==> config.mk <==
export PLATFORM = asap7
export DESIGN_NAME = aes_state_unload
export DESIGN_NICKNAME = d
export VERILOG_FILES = /design/src/rtl/aes_pkg.sv /design/src/rtl/aes_state_unload.sv
export SDC_FILE = /design/constraint.sdc
export NUM_CORES = 1
export LEC_CHECK = 0
export ABC_AREA = 1
export CORE_AREA = 1 1 16.2 16.4
export CORNER = TC
export CTS_CLUSTER_DIAMETER = 50
export DETAILED_ROUTE_END_ITERATION = 10
export DIE_AREA = 0 0 17.2 17.4
export DONT_BUFFER_PORTS = 1
export GPL_ROUTABILITY_DRIVEN = 0
export PLACE_DENSITY_LB_ADDON = 0.3
export REMOVE_ABC_BUFFERS = 1
export SLEW_MARGIN = 10
export SYNTH_ARGS = -nofsm -noshare
export SYNTH_HDL_FRONTEND = slang
export SYNTH_SLANG_ARGS = --single-unit
==> constraint.sdc <==
# times in ps, capacitances in fF
create_clock -name clk -period 455 [get_ports clk]
set_clock_uncertainty 15 [all_clocks]
set_input_delay 91 -clock clk [delete_from_list [all_inputs] [get_ports clk]]
set_output_delay 91 -clock clk [all_outputs]
set_load 5 [all_outputs]
==> src/rtl/aes_pkg.sv <==
// Shared AES datapath types and the row-major-state to column-word helper.
package aes_pkg;

  typedef logic [127:0] state_t;
  typedef logic [31:0]  word_t;

  localparam int NB = 4;

  typedef enum logic {IDLE, DRAIN} unload_st_t;

  // Column c of a row-major state: s[0][c] lands in the top byte, s[3][c] in the bottom.
  function automatic word_t state_col(state_t s, logic [1:0] c);
    word_t w;
    w = '0;
    for (int r = 0; r < NB; r++) begin
      w[31-8*r -: 8] = s[127-8*(4*r+int'(c)) -: 8];
    end
    return w;
  endfunction

endpackage

==> src/rtl/aes_state_unload.sv <==
// Serializes a completed row-major AES state into four column-major 32-bit beats.
module aes_state_unload
  import aes_pkg::*;
(
  input  logic         clk,
  input  logic         rst_n,
  input  logic         flush,
  input  logic         in_valid,
  output logic         in_ready,
  input  logic [127:0] state_in,
  output logic         out_valid,
  input  logic         out_ready,
  output logic [31:0]  out_data,
  output logic         out_last
);

  // Valid/ready: a transfer happens on an edge where valid & ready are both high;
  // a producer holds valid and data stable until that edge. flush cancels both sides.
  unload_st_t st, st_nxt;
  logic [1:0] beat, beat_nxt;
  state_t     hold;
  logic       load;

  always_comb begin
    st_nxt   = st;
    beat_nxt = beat;
    load     = 1'b0;
    in_ready = 1'b0;
    case (st)
      IDLE: begin
        in_ready = 1'b1;
        if (in_valid) begin
          load     = 1'b1;
          beat_nxt = 2'd0;
          st_nxt   = DRAIN;
        end
      end
      DRAIN: begin
        if (out_ready) begin
          if (beat == 2'd3) begin
            // Last beat leaves: either refill immediately or go idle.
            in_ready = 1'b1;
            beat_nxt = 2'd0;
            if (in_valid) begin
              load = 1'b1;
            end else begin
              st_nxt = IDLE;
            end
          end else begin
            beat_nxt = beat + 2'd1;
          end
        end
      end
      default: st_nxt = IDLE;
    endcase
    if (flush) begin
      in_ready = 1'b0;
      load     = 1'b0;
      st_nxt   = IDLE;
      beat_nxt = 2'd0;
    end
  end

  always_ff @(posedge clk or negedge rst_n) begin
    if (!rst_n) begin
      st   <= IDLE;
      beat <= 2'd0;
      hold <= '0;
    end else begin
      st   <= st_nxt;
      beat <= beat_nxt;
      if (load) hold <= state_in;
    end
  end

  assign out_valid = (st == DRAIN);
  assign out_last  = out_valid & (beat == 2'd3);
  assign out_data  = out_valid ? state_col(hold, beat) : 32'd0;

endmodule
==> Implementation_results.wiki, run 1 <==
{| class="wikitable"
! Metric !! Value
|-
| Power per cell area || 6969 nW/um^2
|-
| Global-route wire length before repair || between 4000 and 5000 um
|-
| Top Family by Delay on Critical Path || buffers and inverters
|-
| Max Clk Rate || 2.292 GHz
|-
| Share of post-route cells with drive strength above 1 || 35.48%
|-
| Number of hold-slack violations in the final timing report || 0
|-
| IR Drop Worst-Case VDD || 3234 uV
|-
| Diode count || 0
|-
| Floorplan row count || 56
|-
| Final standard cell count with taps included and fillers excluded || approximately 1300
|-
| Highest-utilization routing layer at the global route stage || M2
|-
| Area overhead of the layout relative to synthesis || 13.02%
|-
| Effective utilization at floorplan || between 60% and 70%
|-
| Worst slew slack as a fraction of its limit || 22.00%
|-
| Post-DP HPWL || ~1700 um
|-
| Post-synthesis average cell area || approximately 0.16 sq um
|-
| Die W || 17.20 um
|-
| Sum Neg Setup Slack || 0 ps
|-
| Number of DRC violations after detailed routing || 0
|-
| Via count of the first global-routing pass || 8660
|-
| Cell Area, Synth || 147.6 sq um
|-
| Element type at the critical path end || output pin
|-
| Sequential element share of the synthesized area || around 34%
|-
| Die Span Y || ~17 um
|-
| Die outline area || 299.3 sq um
|-
| Fraction of power consumed by combinational cells || approximately 35%
|-
| Worst Path Class, Setup || flip-flop to output pin
|-
| Starting DRC count in detailed routing || 130
|-
| Setup fix buffers added after clock tree synthesis || 0
|-
| Global routing M3 resource utilization || 22.93%
|-
| Synthesized flop and latch total || 131
|-
| Clock latency at the later pin of the worst-skew pair || 83 ps
|-
| Post-CTS clock slew at the launch and capture registers of the worst setup and hold paths || 15 ps
|-
| M2 demand-to-capacity share in global routing || 24.29%
|-
| Worst hold path class || input port to flip-flop
|-
| Run status || finished, final reports clean
|-
| Post-Route Hold Slack || 5.831 ps
|-
| Maximum root-to-sink buffer count || 2
|-
| Slowest stage cell on the critical path || DFFASRHQNx1_ASAP7_75t_R
|-
| Quantity of I/O buffers inserted on ports || 0
|-
| Core Area || 229.4 sq um
|-
| Syn Inst Count || 910
|-
| Clock root cell || BUFx4_ASAP7_75t_R
|-
| Tcrit/Tclk final || about 96%
|-
| GRT overflow || 0
|-
| Number of maximum-capacitance violations || 0
|-
| Clock sink count || 131
|-
| Cell-by-cell listing of the critical path || INVx1 -> BUFx6f -> AO21x1 -> AO21x1 -> AOI21x1
|-
| Number of cells on the worst reg-to-reg path || 8
|-
| Yosys warning count || 1
|-
| NetSw || ~450 uW
|-
| CTS tree || done
|-
| Setup WS post-layout || 18.70 ps
|-
| Seq pwr share || roughly a third
|-
| Worst-case register-to-register setup slack || 71 ps
|-
| Number of nets with antenna violations after routing || 0
|-
| Total clock buffers created by CTS || 17
|-
| Worst setup SP type || flip-flop
|-
| Clock share of power || 29.3%
|-
| Netlist cell types || 25
|-
| Ports || 168
|-
| Pins Over Slew Limit || 0
|-
| Sum of routed wire length over all layers || between 2000 and 3000 um
|-
| Leakage power summed over all cells || 0.1055 uW
|-
| Slew at the pin with the worst max-slew slack || 249.6 ps
|-
| Total global routing track utilization || 11.03%
|-
| RSZ-0062 raised after global routing || no
|-
| Number of H-tree branching levels || 4
|-
| Most Frequent Cell on Critical Path || AO21x1_ASAP7_75t_R
|-
| Delay of the slowest critical-path stage || 59 ps
|-
| Total of endpoints with negative setup slack in the final report || 0
|-
| Final net count || 1267
|-
| CP arrival || 330 ps
|-
| CTS Hold Bufs || 126
|-
| Total via count after detailed routing || 8778
|-
| Post-layout min period || about 440 ps
|-
| Buf+Inv Stages, Crit Path || 2
|-
| Inst Count DP || 1092
|-
| Internal power || 708.9 uW
|-
| Average vias per placed instance || 6.972
|-
| Switching power share of the total || 39.00%
|-
| Cell depth of the worst min-delay path || 2
|-
| GR M4 Demand/Resource || 4.084%
|-
| Largest fanout on the critical path || 19
|-
| Leading cell type in the layout, fill and taps excluded || BUFx2_ASAP7_75t_R
|-
| Pin count of the biggest net entering global routing || approximately 130
|-
| Routed wirelength normalized by instance count || 2.103 um
|-
| Commonest cells after routing, fill and taps aside || 133 x BUFx2_ASAP7_75t_R, 131 x INVx1_ASAP7_75t_R, 131 x DFFASRHQNx1_ASAP7_75t_R, 131 x TIEHIx1_ASAP7_75t_R
|-
| Required time of the critical path || ~350 ps
|-
| Number of cells on the critical path || 5
|-
| First drt pass iteration count || 3
|-
| Worst slack at placement || 86.29 ps
|}
[synthesized netlist by cell type]
cell type                count  area share, %
NAND3x2_ASAP7_75t_R        100             20
AND2x2_ASAP7_75t_R           1          0.059
TIEHIx1_ASAP7_75t_R          1          0.030
DFFASRHQNx1_ASAP7_75t_R    131             34
BUFx6f_ASAP7_75t_R           7           0.69
INVx6_ASAP7_75t_R            1          0.079
BUFx4f_ASAP7_75t_R           2           0.16
INVx1_ASAP7_75t_R          133            3.9
OA21x2_ASAP7_75t_R           1          0.069
AO21x1_ASAP7_75t_R         129            7.6
NOR2x1_ASAP7_75t_R           3           0.18
NAND2x2_ASAP7_75t_R        110             11
AND3x1_ASAP7_75t_R           1          0.059
BUFx5_ASAP7_75t_R            2           0.16
BUFx2_ASAP7_75t_R           40            2.0
BUFx3_ASAP7_75t_R           16           0.95
OAI21x1_ASAP7_75t_R        129             10
AOI21x1_ASAP7_75t_R         34            2.7
AND4x1_ASAP7_75t_R           1          0.069
BUFx12f_ASAP7_75t_R         10            1.8
NOR2x2_ASAP7_75t_R           1          0.099
OA211x2_ASAP7_75t_R          1          0.079
NAND3x1_ASAP7_75t_R         29            3.2
BUFx4_ASAP7_75t_R            6           0.41
NAND2x1_ASAP7_75t_R         21            1.2
[through the flow]
stage          power (uW)  cell area, sq um  util (%)
2_1_floorplan       786.4             144.2         -
3_3_place_gp        768.3             150.4     65.56
3_5_place_dp        773.9             150.4     65.56
4_1_cts              1149             165.0     71.93
5_1_grt              1200             166.8     72.69
6_report             1162             166.8     72.69
[power by group through the flow]
stage	clock (uW)	sequential, uW	combinational (uW)
2_1_floorplan	0	417	369
3_3_place_gp	0	416	353
3_5_place_dp	0	417	357
4_1_cts	343	411	395
5_1_grt	354	415	431
6_report	340	411	411
[kinds of logic (layout without fill, tap and decap cells)]
| kind of cell | after synthesis | in the layout | share of synthesized area (%) |
|---|---|---|---|
| other | 1 | 131 | 0.02964 |
| buffers and inverters | 217 | 324 | 10.15 |
| flip-flops | 131 | 131 | 33.65 |
| AND/OR/NAND/NOR | 267 | 267 | 35.49 |
| AO/OA/AOI/OAI | 294 | 294 | 20.68 |
[final cells by class]
type,count,area [sq um]
Sequential cell,131,49.66
Inverter,134,5.992
Clock inverter,12,1.604
Fill cell,1014,62.65
Clock buffer,20,3.718
Tap cell,112,3.266
Timing Repair Buffer,158,13.92
Tie cell,131,5.730
Multi-Input combinational cell,561,82.89
[state kept, by name, indices dropped and copies added, names as in the netlist]
signal     count
beat           2
hold         128
out_valid      1
[worst paths after layout]
| path | start | endpoint |
|---|---|---|
| worst max-delay path | beat[1] | out_data[20] |
| worst min-delay path | flush | out_valid |
| worst max register to register | beat[1] | hold[83] |
| worst min register to register | hold[84] | hold[84] |
| max in group asynchronous | rst_n | hold[94] |
| min in group asynchronous | rst_n | hold[58] |
[routing by layer]
| metal | wire [um] | part of all wire (%) | up-vias |
|---|---|---|---|
| M5 | 99 | 3.7 | 0 |
| M3 | 1357 | 51 | 606 |
| M1 | - | - | 3180 |
| M4 | 322 | 12 | 99 |
| M6 | 0 | 0 | 0 |
| M7 | 0 | 0 | - |
| M2 | 868 | 33 | 4893 |
Note: power is estimated with default switching activity, not from simulation.
==> run 2: changes to the inputs <==
- CTS_BUF_LIST: unset -> BUFx2_ASAP7_75t_R BUFx4_ASAP7_75t_R BUFx8_ASAP7_75t_R
==> run 2 against run 1 <==
  * Utilization fell by 1.2 points
  * Critical path depth rose by 1
  * Flip-flop and latch count did not move
  * Routed wire length fell by 0.76%
  * Hold slack got worse by 2.3 ps
  * Final cell count fell by 2.4%
  * Register-to-register slack got worse by 16 ps
  * Via count fell by 1.4%
  * The run now ends with max-slew violations unresolved
  * Clock-buffer cell count fell by 1
==> Implementation_results.wiki, run 2 (synthesis results as in run 1) <==
{| class="wikitable"
! Metric !! Value
|-
| Run status || finished, violations left
|-
| Violated checks || max-slew violations
|-
| Total via count after detailed routing || a little under 9000
|-
| Pin count of the biggest net entering global routing || approximately 130
|-
| Commonest cells after routing, fill and taps aside || 131 x INVx1_ASAP7_75t_R, 131 x DFFASRHQNx1_ASAP7_75t_R, 131 x TIEHIx1_ASAP7_75t_R
|-
| Sum of routed wire length over all layers || 2628 um
|-
| Number of nets with antenna violations after routing || 0
|-
| Clock root cell || BUFx4_ASAP7_75t_R
|-
| Ports || 168
|-
| Number of hold-slack violations in the final timing report || 0
|-
| Global-route wire length before repair || 4077 um
|-
| Worst Path Class, Setup || flip-flop to output pin
|-
| Maximum root-to-sink buffer count || 2
|-
| Total global routing track utilization || 10.55%
|-
| GRT overflow || 0
|-
| Top reg by flops || hold
|-
| Core Area || 229.4 sq um
|-
| Diode count || 0
|-
| Pins Over Slew Limit || 12
|-
| Seq pwr share || ~37%
|-
| Post-DP HPWL || between 1500 and 2000 um
|-
| Worst slew slack as a fraction of its limit || -4.610%
|-
| CTS Hold Bufs || 31
|-
| Total clock buffers created by CTS || 17
|-
| Die W || 17.20 um
|-
| First drt pass iteration count || 4
|-
| Final net count || 1237
|-
| Die Span Y || 17.40 um
|-
| Clock share of power || 26.5%
|-
| IR Drop Worst-Case VDD || 3081 uV
|-
| Largest fanout on the critical path || 36
|-
| Clock sink count || between 100 and 150
|-
| Leakage power summed over all cells || 0.1021 uW
|-
| Area of all placed cells without fillers || 164.0 sq um
|-
| Via count of the first global-routing pass || 7956
|-
| Die outline area || 299.3 sq um
|-
| Effective utilization at floorplan || between 60% and 70%
|-
| Post-Route Hold Slack || 3.525 ps
|-
| Worst hold path class || input port to flip-flop
|-
| Area overhead of the layout relative to synthesis || 11.13%
|-
| Quantity of I/O buffers inserted on ports || 0
|-
| Power per cell area || 6769 nW/um^2
|-
| Placement-stage cell area || 150.4 sq um
|-
| Setup fix buffers added after clock tree synthesis || 0
|-
| Post-layout min period || 433.8 ps
|-
| Number of fillers in the final layout || 1034
|-
| Routed wirelength normalized by instance count || roughly 2.1 um
|-
| CTS tree || done
|-
| Floorplan row count || 56
|-
| Total of endpoints with negative setup slack in the final report || 0
|-
| Number of H-tree branching levels || 4
|-
| CP arrival || around 330 ps
|-
| Starting DRC count in detailed routing || 134
|-
| Slew at the pin with the worst max-slew slack || approximately 330 ps
|-
| Post-CTS clock slew at the launch and capture registers of the worst setup and hold paths || 17 ps
|-
| Clock latency at the later pin of the worst-skew pair || 79 ps
|-
| Max Clk Rate || 2.305 GHz
|-
| Internal power || 665.4 uW
|-
| Switching power share of the total || approximately two fifths
|-
| Share of post-route cells with drive strength above 1 || 33.75%
|-
| Worst setup SP type || flip-flop
|-
| Number of maximum-capacitance violations || 0
|-
| Average vias per placed instance || between 7 and 8
|-
| Tcrit/Tclk final || 95.34%
|-
| Number of flip-flops in the largest register || 128
|-
| Number of DRC violations after detailed routing || 0
|-
| NetSw || 444.5 uW
|-
| Required time of the critical path || about 350 ps
|-
| Fraction of power consumed by combinational cells || 36.5%
|-
| Element type at the critical path end || output pin
|-
| Design Power || 1110 uW
|-
| RSZ-0062 raised after global routing || no
|}
[run 2: power groups by stage]
stage | clock [uW] | sequential [uW] | combinational [uW]
floorplan | 0 | 417 | 369
global placement | 0 | 416 | 353
finish | 294 | 410 | 405
CTS | 297 | 410 | 372
detailed placement | 0 | 417 | 357
global route | 308 | 414 | 425
[run 2: layer usage]
layer / GRT usage (%) / vias to the layer above / routed length, um
M7: 0 / - / 0
M6: 0 / 0 / 0
M5: 3.721 / 2 / 124
M4: 4.433 / 119 / 309
M3: 20.31 / 603 / 1316
M2: 23.63 / 4812 / 878
M1: - / 3119 / -
[run 2: final timing paths]
| kind | from | endpoint | slack (ps) | cells past startpoint |
|---|---|---|---|---|
| setup reg to reg | beat[0] | hold[1] | 55 | 6 |
| max in group asynchronous | rst_n | hold[67] | 293 | 3 |
| min in group asynchronous | rst_n | hold[58] | 12 | 2 |
| hold / removal | state_in[19] | hold[19] | 4 | 2 |
| hold reg to reg | hold[84] | hold[84] | 52 | 3 |
| setup / recovery | beat[1] | in_ready | 21 | 6 |
[run 2: cell type report]
type / instances / area, sq um / area share, %
Clock buffer: 19 / 3.047 / 1.858
Clock inverter: 13 / 1.662 / 1.014
Inverter: 134 / 5.992 / 3.654
Multi-Input combinational cell: 561 / 82.89 / 50.55
Sequential cell: 131 / 49.66 / 30.28
Tap cell: 112 / 3.266 / 1.992
Tie cell: 131 / 5.730 / 3.494
Timing Repair Buffer: 128 / 11.74 / 7.157
[run 2: worst max-delay path: stages, from the launching register on]
cell,delay (ps)
DFFASRHQNx1_ASAP7_75t_R,60
BUFx3_ASAP7_75t_R,60
NOR2x2_ASAP7_75t_R,28
NAND2x1_ASAP7_75t_R,17
AOI21x1_ASAP7_75t_R,15
BUFx3_ASAP7_75t_R,31
BUFx3_ASAP7_75t_R,29
[run 2: per-stage QoR]
step	setup TNS [ps]	utilization [%]	worst slack, ps	std cells
2_1_floorplan	-156118	-	-1198	957
3_3_place_gp	0	65.56	88.03	1092
3_5_place_dp	0	65.56	86.29	1092
4_1_cts	0	68.65	16.66	1155
5_1_grt	0	71.47	4.377	1229
6_report	0	71.47	21.22	1229
==> run 3: changes to the inputs <==
- ABC_AREA: 1 -> unset
- CORE_AREA: 1 1 16.2 16.4 -> 1 1 13.7 13.9
- DIE_AREA: 0 0 17.2 17.4 -> 0 0 14.7 14.9
==> run 3 against run 2 <==
  * The run now ends clean
  * Synthesized area decreased by 31%
  * Final cell count decreased by 23%
  * Register-to-register slack improved by 36 ps
  * Clock power about the same
  * Clock-buffer cell count increased by 1
  * Sequential share of layout area increased by 14 points
  * Via count decreased by 13%
  * Combinational power decreased by 46%
  * Critical path type unchanged
  * Largest cell class is now sequential cells
  * Largest power group unchanged
==> Implementation_results.wiki, run 3 <==
{| class="wikitable"
! Metric !! Value
|-
| Post-DP HPWL || 1386 um
|-
| Total via count after detailed routing || 7573
|-
| Most used DFF post-synth || DFFASRHQNx1_ASAP7_75t_R
|-
| Average vias per placed instance || 7.963
|-
| Wire length on M3 || 1080 um
|-
| Maximum root-to-sink buffer count || 2
|-
| Largest fanout on the critical path || 64
|-
| Hold Crit Start || in_valid
|-
| Cell Area, Synth || 101.7 sq um
|-
| Worst setup SP type || flip-flop
|-
| Hold endpoint || hold[74]
|-
| Cell type contributing the most total cell area after synthesis || DFFASRHQNx1_ASAP7_75t_R
|-
| Worst slew slack as a fraction of its limit || 16.30%
|-
| Post-CTS clock slew at the launch and capture registers of the worst setup and hold paths || 17 ps
|-
| Commonest cells after routing, fill and taps aside || 131 x DFFASRHQNx1_ASAP7_75t_R, 131 x TIEHIx1_ASAP7_75t_R, 71 x INVx1_ASAP7_75t_R
|-
| Netlist cell types || 21
|-
| Number of H-tree branching levels || 4
|-
| Die W || 14.70 um
|-
| CTS tree || done
|-
| Via count of the first global-routing pass || 6795
|-
| M2 wire length || 669 um
|-
| Ports || 168
|-
| Sequential element share of the synthesized area || just under 50%
|-
| Tcrit/Tclk final || around 96%
|-
| Post-layout min period || 435.6 ps
|-
| Area overhead of the layout relative to synthesis || 11.37%
|-
| Routed wirelength normalized by instance count || 2.416 um
|-
| Floorplan row count || 47
|-
| Diode count || 0
|-
| Final net count || approximately 980
|-
| Total clock buffers created by CTS || 17
|-
| Worst Path Class, Setup || flip-flop to output pin
|-
| RSZ-0062 raised after global routing || no
|-
| Starting DRC count in detailed routing || approximately 330
|-
| GRT overflow || 0
|-
| Pins Over Slew Limit || 0
|-
| Yosys warning count || 1
|-
| Effective utilization at floorplan || 63.40%
|-
| Switching power share of the total || between 30% and 40%
|-
| Leakage power summed over all cells || 0.07063 uW
|-
| Max Clk Rate || 2.296 GHz
|-
| Design Power || 896.1 uW
|-
| Run status || finished, final reports clean
|-
| NetSw || 286.7 uW
|-
| Number of hold-slack violations in the final timing report || 0
|-
| Most common cell in the synthesized netlist || DFFASRHQNx1_ASAP7_75t_R
|-
| Clock sink count || about 130
|-
| Share of post-route cells with drive strength above 1 || 26.02%
|-
| Quantity of I/O buffers inserted on ports || 0
|-
| Post-synth top area share || just under 50%
|-
| Core Area || 160.4 sq um
|-
| Cell types occupying the most area after synthesis || DFFASRHQNx1_ASAP7_75t_R 49%, OA211x2_ASAP7_75t_R 7.3%, AO32x1_ASAP7_75t_R 7.2%
|-
| CP arrival || 330 ps
|-
| Pin count of the biggest net entering global routing || 132
|-
| Syn Inst Count || 710
|-
| Element type at the critical path end || output pin
|-
| First drt pass iteration count || 4
|-
| Sum of routed wire length over all layers || 2298 um
|-
| Global-route wire length before repair || 3510 um
|-
| Top reg by flops || hold
|-
| Clock share of power || between 30% and 40%
|-
| Sum Neg Setup Slack || 0 ps
|-
| Total of endpoints with negative setup slack in the final report || 0
|-
| Seq pwr share || between 40% and 50%
|-
| Number of nets with antenna violations after routing || 0
|-
| Leading post-synthesis cells by instance count || 131 x DFFASRHQNx1_ASAP7_75t_R, 71 x INVx1_ASAP7_75t_R, 66 x AND3x1_ASAP7_75t_R
|-
| Worst-case register-to-register setup slack || 90 ps
|-
| Number of flip-flops in the largest register || 128
|-
| Number of cells on the worst reg-to-reg path || 6
|-
| R2R Path Start || beat[1]
|-
| Slew at the pin with the worst max-slew slack || 267.9 ps
|-
| Post-synthesis average cell area || approximately 0.14 sq um
|-
| Number of maximum-capacitance violations || 0
|-
| Power per cell area || just under 8000 nW/um^2
|-
| Die outline area || 219.0 sq um
|-
| M4 routed wirelength || between 300 and 400 um
|-
| Worst hold path class || input port to flip-flop
|-
| Total global routing track utilization || 12.57%
|-
| Fraction of power consumed by combinational cells || roughly a quarter
|-
| Endpoint of the most critical register-to-register path || hold[2]
|-
| IR Drop Worst-Case VDD || 2814 uV
|-
| Clock root cell || BUFx4_ASAP7_75t_R
|-
| Clock latency at the later pin of the worst-skew pair || 76 ps
|-
| Die Span Y || 14.90 um
|-
| Proportion of register bits with asynchronous set or reset after synthesis || 100.0%
|-
| Internal power || 609.3 uW
|-
| Cell depth of the worst min-delay path || 1
|-
| Number of fillers in the final layout || 801
|-
| Required time of the critical path || 349 ps
|-
| Number of DRC violations after detailed routing || 0
|-
| Synthesized flop and latch total || 131
|}
run 3: cell type report:
class,count,area [sq um],area share [%]
multi-input cells,434,42.87,37.86
well taps,94,2.741,2.421
tie cells,131,5.730,5.061
clock inverters,12,0.9769,0.8627
inverters,71,3.106,2.743
clock buffers,20,3.426,3.026
repair buffers,58,4.724,4.172
flip-flops and latches,131,49.66,43.86
run 3: worst max path at each step:
stage | slack, ps | end | from
floorplan | -484 | hold[0] | beat[0]
CTS | 20 | out_data[28] | beat[0]
global placement | 105 | out_data[20] | beat[0]
finish | 19 | out_data[4] | beat[0]
detailed placement | 103 | hold[84] | beat[1]
global route | 6 | out_data[3] | beat[0]
run 3: kinds of logic after synthesis:
| group | Yosys count | synth area share [%] |
|---|---|---|
| AO/OA/AOI/OAI | 229 | 24.37 |
| XOR/XNOR | 1 | 0.1578 |
| buffers and inverters | 144 | 8.949 |
| flip-flops | 131 | 48.85 |
| other | 1 | 0.04302 |
| AND/OR/NAND/NOR | 204 | 17.64 |
run 3: worst max-delay path: stages (launching register included):
cell and delay, ps:
DFFASRHQNx1_ASAP7_75t_R 78, BUFx6f_ASAP7_75t_R 42, NAND2x1_ASAP7_75t_R 34, OA211x2_ASAP7_75t_R 32, OA21x2_ASAP7_75t_R 33
run 3: metal layers:
layer | share of wire, % | vias up | GRT usage, %
M4 | 17 | 126 | 5.402
M5 | 6.8 | 0 | 5.692
M7 | 0 | - | 0
M6 | 0 | 0 | 0
M1 | - | 2625 | -
M3 | 47 | 765 | 23.81
M2 | 29 | 4057 | 27.49
run 3: stage by stage:
step           util [%]  setup WS (ps)  cell area, sq um  hold slack [ps]  std cells
2_1_floorplan         -         -484.3             101.4            41.88        767
3_3_place_gp      65.74          105.0             105.4            43.79        874
3_5_place_dp      65.74          103.3             105.4            45.86        874
4_1_cts           68.64          20.44             110.1            2.342        908
5_1_grt           70.61          5.520             113.2          0.07889        951
6_report          70.61          19.37             113.2            5.219        951
run 3: power by group through the flow:
stage	registers (uW)	clock network (uW)	logic (uW)
after global placement	391	0	197
final	386	293	217
after detailed placement	392	0	200
after floorplan	394	0	183
after CTS	386	294	209
after global routing	389	305	228
run 3: what timing repair did:
action                                  CTS  global route
endpoints found under the setup margin    0             8
endpoints found under the hold margin   134            41
hold buffers                              2            41
setup buffers                             0             2
